<file path="src/rtl/fifo_arb_pkg.sv">
// rtl/fifo_arb_pkg.sv - shared types and widths for the FIFO write arbiter
package fifo_arb_pkg;

  // Arbiter FSM states
  typedef enum logic [1:0] {
    IDLE  = 2'd0,
    BURST = 2'd1,
    HOLD  = 2'd2
  } state_e;

  // Beat counter width; holds BURST_MAX up to 15
  localparam int BEAT_W  = 4;

  // Owner index width; covers up to 8 requesters
  localparam int OWNER_W = 3;

endpackage

</file>
<file path="src/rtl/fifo_wr_arbiter_rr_pick.sv">
// rtl/fifo_wr_arbiter_rr_pick.sv - combinational round-robin picker for the next owner
module rr_pick
  import fifo_arb_pkg::*;
#(
  parameter int NUM_REQ = 4
) (
  input  logic [NUM_REQ-1:0] req,
  input  logic [OWNER_W-1:0] last_owner,
  output logic [OWNER_W-1:0] pick,
  output logic               found
);

  // Search circularly starting after last_owner; the largest offset is tried first so the nearest requester wins
  always_comb begin
    pick  = '0;
    found = 1'b0;
    for (int off = NUM_REQ; off >= 1; off--) begin
      for (int i = 0; i < NUM_REQ; i++) begin
        if (req[i] && (i == ((int'(last_owner) + off) % NUM_REQ))) begin
          pick  = OWNER_W'(i);
          found = 1'b1;
        end
      end
    end
  end

endmodule

</file>
<file path="src/rtl/fifo_wr_arbiter.sv">
// rtl/fifo_wr_arbiter.sv - round-robin burst arbiter feeding one FIFO write port (optional FIFO_WR_ARB_ALF_THROTTLE_EN)
module fifo_wr_arbiter
  import fifo_arb_pkg::*;
#(
  parameter int NUM_REQ    = 4,
  parameter int DATA_WIDTH = 8,
  parameter int BURST_MAX  = 4
) (
  input  logic                          clk,
  input  logic                          reset,
  input  logic [NUM_REQ-1:0]            req,
  input  logic [NUM_REQ*DATA_WIDTH-1:0] req_data,
  output logic [NUM_REQ-1:0]            gnt,
  input  logic                          fifo_full,
  input  logic                          fifo_alf,
  output logic                          fifo_write,
  output logic [DATA_WIDTH-1:0]         fifo_din,
  output logic                          busy,
  output logic [2:0]                    owner
);

`ifdef FIFO_WR_ARB_ALF_THROTTLE_EN
  localparam bit ALF_THROTTLE = 1'b1;
`else
  localparam bit ALF_THROTTLE = 1'b0;
`endif

  state_e               state_q, state_d;
  logic [BEAT_W-1:0]    beat_cnt_q, beat_cnt_d;
  logic [OWNER_W-1:0]   owner_q, owner_d;
  logic [OWNER_W-1:0]   last_owner_q, last_owner_d;

  logic [OWNER_W-1:0]   pick_idx;
  logic                 pick_found;
  logic [NUM_REQ-1:0]   owner_oh;
  logic                 req_own;
  logic                 accept;
  logic [BEAT_W-1:0]    beat_next;
  logic                 burst_last;
  logic                 alf_end;

  rr_pick #(
    .NUM_REQ (NUM_REQ)
  ) u_rr_pick (
    .req        (req),
    .last_owner (last_owner_q),
    .pick       (pick_idx),
    .found      (pick_found)
  );

  // Owner-qualified request, accept strobe and end-of-burst conditions; nothing is accepted while reset is low
  always_comb begin
    owner_oh   = NUM_REQ'(1) << owner_q;
    req_own    = |(req & owner_oh);
    accept     = reset && (state_q == BURST) && req_own && !fifo_full;
    beat_next  = beat_cnt_q + BEAT_W'(1);
    burst_last = (beat_next == BEAT_W'(BURST_MAX));
    alf_end    = ALF_THROTTLE && fifo_alf;
  end

  // State register with synchronous active-low reset
  always_ff @(posedge clk) begin
    if (!reset) begin
      state_q      <= IDLE;
      beat_cnt_q   <= '0;
      owner_q      <= '0;
      last_owner_q <= OWNER_W'(NUM_REQ - 1);
    end else begin
      state_q      <= state_d;
      beat_cnt_q   <= beat_cnt_d;
      owner_q      <= owner_d;
      last_owner_q <= last_owner_d;
    end
  end

  // Next-state logic: a dropped request always ends ownership, full parks the burst in HOLD
  always_comb begin
    state_d = state_q;
    unique case (state_q)
      IDLE: begin
        if (pick_found) state_d = BURST;
      end
      BURST: begin
        if (!req_own)                      state_d = IDLE;
        else if (fifo_full)                state_d = HOLD;
        else if (burst_last || alf_end)    state_d = IDLE;
      end
      HOLD: begin
        if (!req_own)                      state_d = IDLE;
        else if (!fifo_full)               state_d = BURST;
      end
      default: state_d = IDLE;
    endcase
  end

  // Owner, beat count and rotation pointer updates
  always_comb begin
    beat_cnt_d   = beat_cnt_q;
    owner_d      = owner_q;
    last_owner_d = last_owner_q;
    if ((state_q == IDLE) && pick_found) begin
      owner_d    = pick_idx;
      beat_cnt_d = '0;
    end
    if (accept) beat_cnt_d = beat_next;
    if ((state_q != IDLE) && (state_d == IDLE)) last_owner_d = owner_q;
  end

  // Outputs: zero-latency grant and write, write data always from the owner's slice
  always_comb begin
    gnt        = accept ? owner_oh : '0;
    fifo_write = accept;
    busy       = (state_q != IDLE);
    owner      = owner_q;
    fifo_din   = '0;
    for (int i = 0; i < NUM_REQ; i++) begin
      if (owner_q == OWNER_W'(i)) fifo_din = req_data[i*DATA_WIDTH +: DATA_WIDTH];
    end
  end

endmodule
</file>
<file path="config.mk">
export PLATFORM = ihp-sg13g2
export DESIGN_NAME = fifo_wr_arbiter
export DESIGN_NICKNAME = d
export VERILOG_FILES = /design/src/rtl/fifo_arb_pkg.sv /design/src/rtl/fifo_wr_arbiter_rr_pick.sv /design/src/rtl/fifo_wr_arbiter.sv
export SDC_FILE = /design/constraint.sdc
export NUM_CORES = 1
export LEC_CHECK = 0
export ABC_AREA = 0
export BUFFER_PORTS_ARGS = -buffer_cell sg13g2_buf_2
export CAP_MARGIN = 20
export CORE_UTILIZATION = 49
export DETAILED_ROUTE_END_ITERATION = 10
export PLACE_DENSITY = 0.85
export SLEW_MARGIN = 30
export SYNTH_ARGS = -nofsm -noshare
export SYNTH_HDL_FRONTEND = slang
export SYNTH_HIERARCHICAL = 1
export SYNTH_SLANG_ARGS = --single-unit
</file>
<file path="constraint.sdc">
create_clock -name clk -period 1.61 [get_ports clk]
set_clock_uncertainty 0.1 [all_clocks]
set_input_delay 0.161 -clock clk [delete_from_list [all_inputs] [get_ports clk]]
set_output_delay 0.161 -clock clk [all_outputs]
set_load 0.005 [all_outputs]
</file>
==> flow_summary.json, run 1 <==
{
  "run_status": "completed",
  "io_buffers": 55,
  "worst_slack_ns": 0.144,
  "tapCellCount": 0,
  "worst-slew-pin-transition_ns": 0.373,
  "clk_path_buf_depth": 2,
  "timing_max_transition_violations_final": 0,
  "cpMostUsedCell": "buf_1",
  "final_min_period_over_clock_period_pct": 91.1,
  "area.growth.synth_to_final_pct": 31.0,
  "timing.hold.worst_path_depth": 3,
  "timing.critical_path.from_type": "flop",
  "worst_r2r_path_depth": 6,
  "finalHoldViolCount": 0,
  "critPathCaptureType": "primary output",
  "setup_violations": 0,
  "antenna_violations_before_repair": 0,
  "leakage_nw": 81.2,
  "core.rowCount": 15,
  "path_max_fanout": 8,
  "fp.dieArea_sq_um": 9170,
  "wl_um": 4240,
  "worstSetupPathType": "reg2out",
  "unrepaired_setup_endpoints_after_global_routing": "false",
  "first_pass_iters": 4,
  "start_util_pct": 52.8,
  "placed_area_sq_um": 2330,
  "path_depth": 5,
  "slew-limit-headroom_pct": 85.1,
  "cts.clk_slew.worst_paths_ns": 0.08,
  "postSynthCellCount": 114,
  "grt_pass1_vias": 1001,
  "vias_per_cell": 5.57,
  "synth_area_sq_um": 1810,
  "grt_start_max_net_pins": 9,
  "critical-path-slowest-cell": "dfrbpq_1",
  "syn-mean-instance-area_sq_um": 15.9,
  "synth.yosys.warnings": 4,
  "cts_made_buffers": 3,
  "p_per_area_nw_per_um2": 336,
  "most-common-layout-cells": "58 x buf_2, 11 x nor2b_1, 11 x dfrbpq_1, 11 x tiehi",
  "net_count_of_the_finished_layout": 223,
  "floorplan.die.width_um": 95.8,
  "core-area_sq_um": 3430,
  "drv_cap": 0,
  "floorplan.io_pins": 57,
  "gr-total-overflow": 0,
  "globalRouteTotalUtil_pct": 6.71,
  "layout.filler_cells": 167,
  "mostFrequentLayoutCell": "buf_2",
  "clock_tree.root_cell": "buf_2",
  "route.detailed.drc": 0,
  "highest_ir_drop_seen_on_vdd_mv": 5.69,
  "layout.cell_area.non_filler_sq_um": 2370,
  "detailroute.via_count": 1014,
  "die_h_um": 95.8,
  "dr.first_iter.drc_count": 40,
  "ctsHoldBuffers": 0,
  "antenna_cells_inserted": 0,
  "global_route_wire_length_before_repair_um": 6750,
  "htree_levels": 1,
  "timing.fmax_ghz": 0.682,
  "hold_path.class": "in2reg",
  "timing.critical_path.max_delay_family": "buffers and inverters",
  "cp_slowest_stage_delay_ns": 0.24,
  "wire_per_inst_um": 23.3,
  "detailedPlacementHpwl_um": 3640,
  "cp.required_ns": 1.35,
  "worst_skew_pair.late_latency_ns": 0.17,
  "period_minus_slack_ns": 1.47,
  "max_fanout_violation_count": 0,
  "clock_sink_count": 11,
  "setup-tns-final_ns": 0,
  "critPathBufInv": 4,
  "place_congestion": 0.551,
  "tritoncts": "done",
  "ant_nets": 0,
  "pre_cts_slack_ns": 0.286,
  "worstPathArrival_ns": 1.21,
  "cp_cell_sequence": "buf_1 -> buf_1 -> inv_1 -> nor4_1 -> buf_2",
  "drive_above_1_share_pct": 33.5
}
[per-layer routing]
| metal | GRT usage (%) | routed length [um] | vias up |
|---|---|---|---|
| Metal1 | - | - | 539 |
| Metal4 | 0 | 134 | 0 |
| Metal3 | 11.0 | 2150 | 26 |
| Metal2 | 16.6 | 1960 | 449 |
| Metal5 | 0 | 0 | - |
[layout make-up]
type / instances / area (sq um) / area share, %
inverters: 7 / 38.1 / 1.61
clock buffers: 3 / 27.2 / 1.15
tie cells: 12 / 87.1 / 3.68
flip-flops and latches: 11 / 539 / 22.7
repair buffers: 63 / 557 / 23.5
clock inverters: 1 / 5.44 / 0.230
multi-input cells: 85 / 1120 / 47.1
[sequential cells by signal, summed over array words and instances, names as in the netlist]
signal / count
owner: 3
last_owner_q: 2
state_q: 2
beat_cnt_q: 4
[repair_timing]
item | CTS | global route
gates resized for setup | 0 | 1
endpoints found under the hold margin | 0 | 0
endpoints found under the setup margin | 0 | 4
setup buffers | 0 | 1
[power breakdown]
part | internal [W] | switching [W]
clock | 0.0000392 | 0.0000607
sequential | 0.000393 | 0.0000184
combinational | 0.000174 | 0.000112
total | 0.000606 | 0.000191
[per-stage QoR]
stage | hold WS [ns] | cells | total power (W) | util [%]
floorplan | 0.146 | 124 | 0.000611 | -
global placement | 0.211 | 177 | 0.000692 | 67.9
detailed placement | 0.232 | 177 | 0.000701 | 67.9
CTS | 0.0701 | 181 | 0.000798 | 68.8
global route | 0.0762 | 182 | 0.000843 | 69.1
finish | 0.0744 | 182 | 0.000797 | 69.1
[path summary, 6_finish.rpt]
kind	startpoint	to	slack, ns
max	owner[1]	gnt[3]	0.14
min reg2reg	beat_cnt_q[0]	beat_cnt_q[0]	0.25
max reg2reg	owner[0]	beat_cnt_q[3]	0.33
min	fifo_full	state_q[1]	0.07
[worst register-to-register path: stages, from the launching register on]
cell	delay [ns]
dfrbpq_1	0.26
nor2b_1	0.13
a22oi_1	0.10
buf_1	0.13
nor4_1	0.18
mux2_1	0.20
nor2_1	0.05
(Power assumes the default switching activity.)
==> run 2, diff against run 1 <==
--- a/config.mk
+++ b/config.mk
@@ -7,10 +7,9 @@
 export LEC_CHECK = 0
 export ABC_AREA = 0
 export BUFFER_PORTS_ARGS = -buffer_cell sg13g2_buf_2
-export CAP_MARGIN = 20
 export CORE_UTILIZATION = 49
 export DETAILED_ROUTE_END_ITERATION = 10
-export PLACE_DENSITY = 0.85
+export PLACE_DENSITY = 0.91
 export SLEW_MARGIN = 30
 export SYNTH_ARGS = -nofsm -noshare
 export SYNTH_HDL_FRONTEND = slang
==> run 2 against run 1 <==
Compared with the run above:
- combinational power increased by 1%
- first-iteration DRC count increased by 130%
- global-route usage decreased by 0.13 points
- final area decreased by 0.31%
- clock power about the same
- cell count decreased by 0.55%
- sequential power about the same
- count of clock-buffer cells in the layout unchanged
- worst setup slack got worse by 0.052 ns
- critical endpoint is now gnt[1]
==> flow_summary.json, run 2 (synthesized netlist as in run 1, its figures left out) <==
{
  "timing.critical_path.max_delay_family": "simple AND/OR/NAND/NOR gates",
  "path_depth": 5,
  "swShare_pct": 24.1,
  "finalHoldViolCount": 0,
  "first_pass_iters": 5,
  "timing.critical_path.from_type": "flop",
  "place_congestion": 0.550,
  "multiInputGateArea_sq_um": 1120,
  "fp.dieArea_sq_um": 9170,
  "hold_path.class": "in2reg",
  "cts.clk_slew.worst_paths_ns": 0.07,
  "area.growth.synth_to_final_pct": 30.6,
  "clk_path_buf_depth": 2,
  "timing.fmax_ghz": 0.659,
  "worst_slack_ns": 0.0917,
  "critical-path-slowest-cell": "or3_2",
  "grt_start_max_net_pins": 9,
  "dr.first_iter.drc_count": 93,
  "mostFrequentLayoutCell": "buf_2",
  "p_per_area_nw_per_um2": 338,
  "critPathLaunch": "owner[0]",
  "cp.required_ns": 1.35,
  "pwr-share-clk_pct": 12.3,
  "leakage_nw": 83.5,
  "reg_to_reg_slack_setup_ns": 0.34,
  "largest_register_ffs": 4,
  "globalRouteTotalUtil_pct": 6.59,
  "post_layout_nonfiller_instances": 181,
  "worst-slew-pin-transition_ns": 0.385,
  "ant_nets": 0,
  "detailedPlacementHpwl_um": 3730,
  "critPathCapture": "gnt[1]",
  "core.rowCount": 15,
  "tritoncts": "done",
  "global_route_wire_length_before_repair_um": 6750,
  "die_h_um": 95.8,
  "net_count_of_the_finished_layout": 222,
  "critPathBufInv": 1,
  "core-area_sq_um": 3430,
  "worst_r2r_path_depth": 5,
  "io_buffers": 55,
  "floorplan.die.width_um": 95.8,
  "wl_um": 4330,
  "ctsHoldBuffers": 0,
  "wire_per_inst_um": 23.9,
  "crit-reg2reg-capture": "beat_cnt_q[0]",
  "timing_max_transition_violations_final": 0,
  "grt_pass1_vias": 1035,
  "drive_above_1_share_pct": 33.7,
  "highest_ir_drop_seen_on_vdd_mv": 2.71,
  "gr-total-overflow": 0,
  "most-common-layout-cells": "58 x buf_2, 11 x nor2b_1, 11 x dfrbpq_1, 11 x tiehi",
  "vias_per_cell": 5.69,
  "fin_hold_ws_ns": 0.0822,
  "registers.top_by_ff_count": "beat_cnt_q",
  "pwr-share-seq_pct": 51.4,
  "slew-limit-headroom_pct": 84.7,
  "start_util_pct": 52.8,
  "final_min_period_over_clock_period_pct": 94.3,
  "antenna_cells_inserted": 0,
  "cts_made_buffers": 3,
  "p_sw_w": 0.000193,
  "clock_tree.root_cell": "buf_2",
  "drv_cap": 0,
  "max_fanout_violation_count": 0,
  "path_max_fanout": 7,
  "numPlacedInstances": 177,
  "critPathCaptureType": "primary output",
  "cellInternalPower_w": 0.000605,
  "tapCellCount": 0,
  "antenna_violations_before_repair": 0,
  "cp_cell_sequence": "nor2b_1 -> a22oi_1 -> or3_2 -> nor4_1 -> buf_2",
  "clock_sink_count": 11,
  "combPwrFrac_pct": 36.3,
  "worst_skew_pair.late_latency_ns": 0.17,
  "pre_cts_slack_ns": 0.292,
  "worstPathArrival_ns": 1.26,
  "run_status": "completed",
  "origin_of_the_critical_flop_to_flop_path": "owner[1]",
  "layout.filler_cells": 158,
  "setup_violations": 0,
  "area.sequential_sq_um": 539,
  "worstSetupPathType": "reg2out",
  "floorplan.io_pins": 57,
  "period_minus_slack_ns": 1.52,
  "cp_slowest_stage_delay_ns": 0.28,
  "htree_levels": 1,
  "detailroute.via_count": 1029,
  "route.detailed.drc": 0
}
==> run 2: power groups by stage <==
stage | Sequential, W | Combinational, W | Clock (W)
floorplan | 0.000412 | 0.000199 | 0
global placement | 0.000415 | 0.000279 | 0
detailed placement | 0.000417 | 0.000287 | 0
CTS | 0.000409 | 0.000288 | 0.000101
global route | 0.000411 | 0.000313 | 0.000109
finish | 0.000410 | 0.000290 | 0.0000982
==> run 2: cell type report <==
| type | count | share of cell area (%) |
|---|---|---|
| clock buffers | 3 | 1.15 |
| tie cells | 12 | 3.69 |
| clock inverters | 1 | 0.230 |
| repair buffers | 62 | 23.3 |
| flip-flops and latches | 11 | 22.8 |
| inverters | 7 | 1.61 |
| multi-input cells | 85 | 47.2 |
==> run 2: routing by layer <==
layer	GRT usage, %	vias up	share of wire, %	routed length, um
Metal3	11.3	33	52	2230
Metal5	0	-	0.069	3
Metal4	0	2	2.7	118
Metal2	15.5	459	46	1980
Metal1	-	535	-	-
==> run 2: tightest hold or removal path, cell delays in order <==
cell	delay (ns)
buf_2	0.08
nand3_1	0.05
nor2_1	0.03
==> run 2: metrics by stage <==
stage	power [W]	TNS [ns]	utilization, %	area (sq um)
finish	0.000798	0	68.9	2360
global route	0.000833	-0.0218	68.9	2360
CTS	0.000799	0	68.8	2360
detailed placement	0.000704	0	67.9	2330
global placement	0.000694	0	67.9	2330
floorplan	0.000611	0	-	1880
==> run 2: worst min-delay path by stage <==
| stage | from | to | cells after the start |
|---|---|---|---|
| detailed placement | beat_cnt_q[0] | beat_cnt_q[0] | 1 |
| CTS | fifo_full | state_q[1] | 3 |
| global placement | beat_cnt_q[0] | beat_cnt_q[0] | 1 |
| global route | fifo_full | state_q[1] | 3 |
| floorplan | fifo_full | state_q[1] | 2 |
| finish | reset | state_q[1] | 3 |
==> run 2: repair_timing <==
action | 4_1_cts | 5_1_grt
endpoints found under the setup margin | 0 | 1
gates resized for setup | 0 | 1
setup buffers | 0 | 0
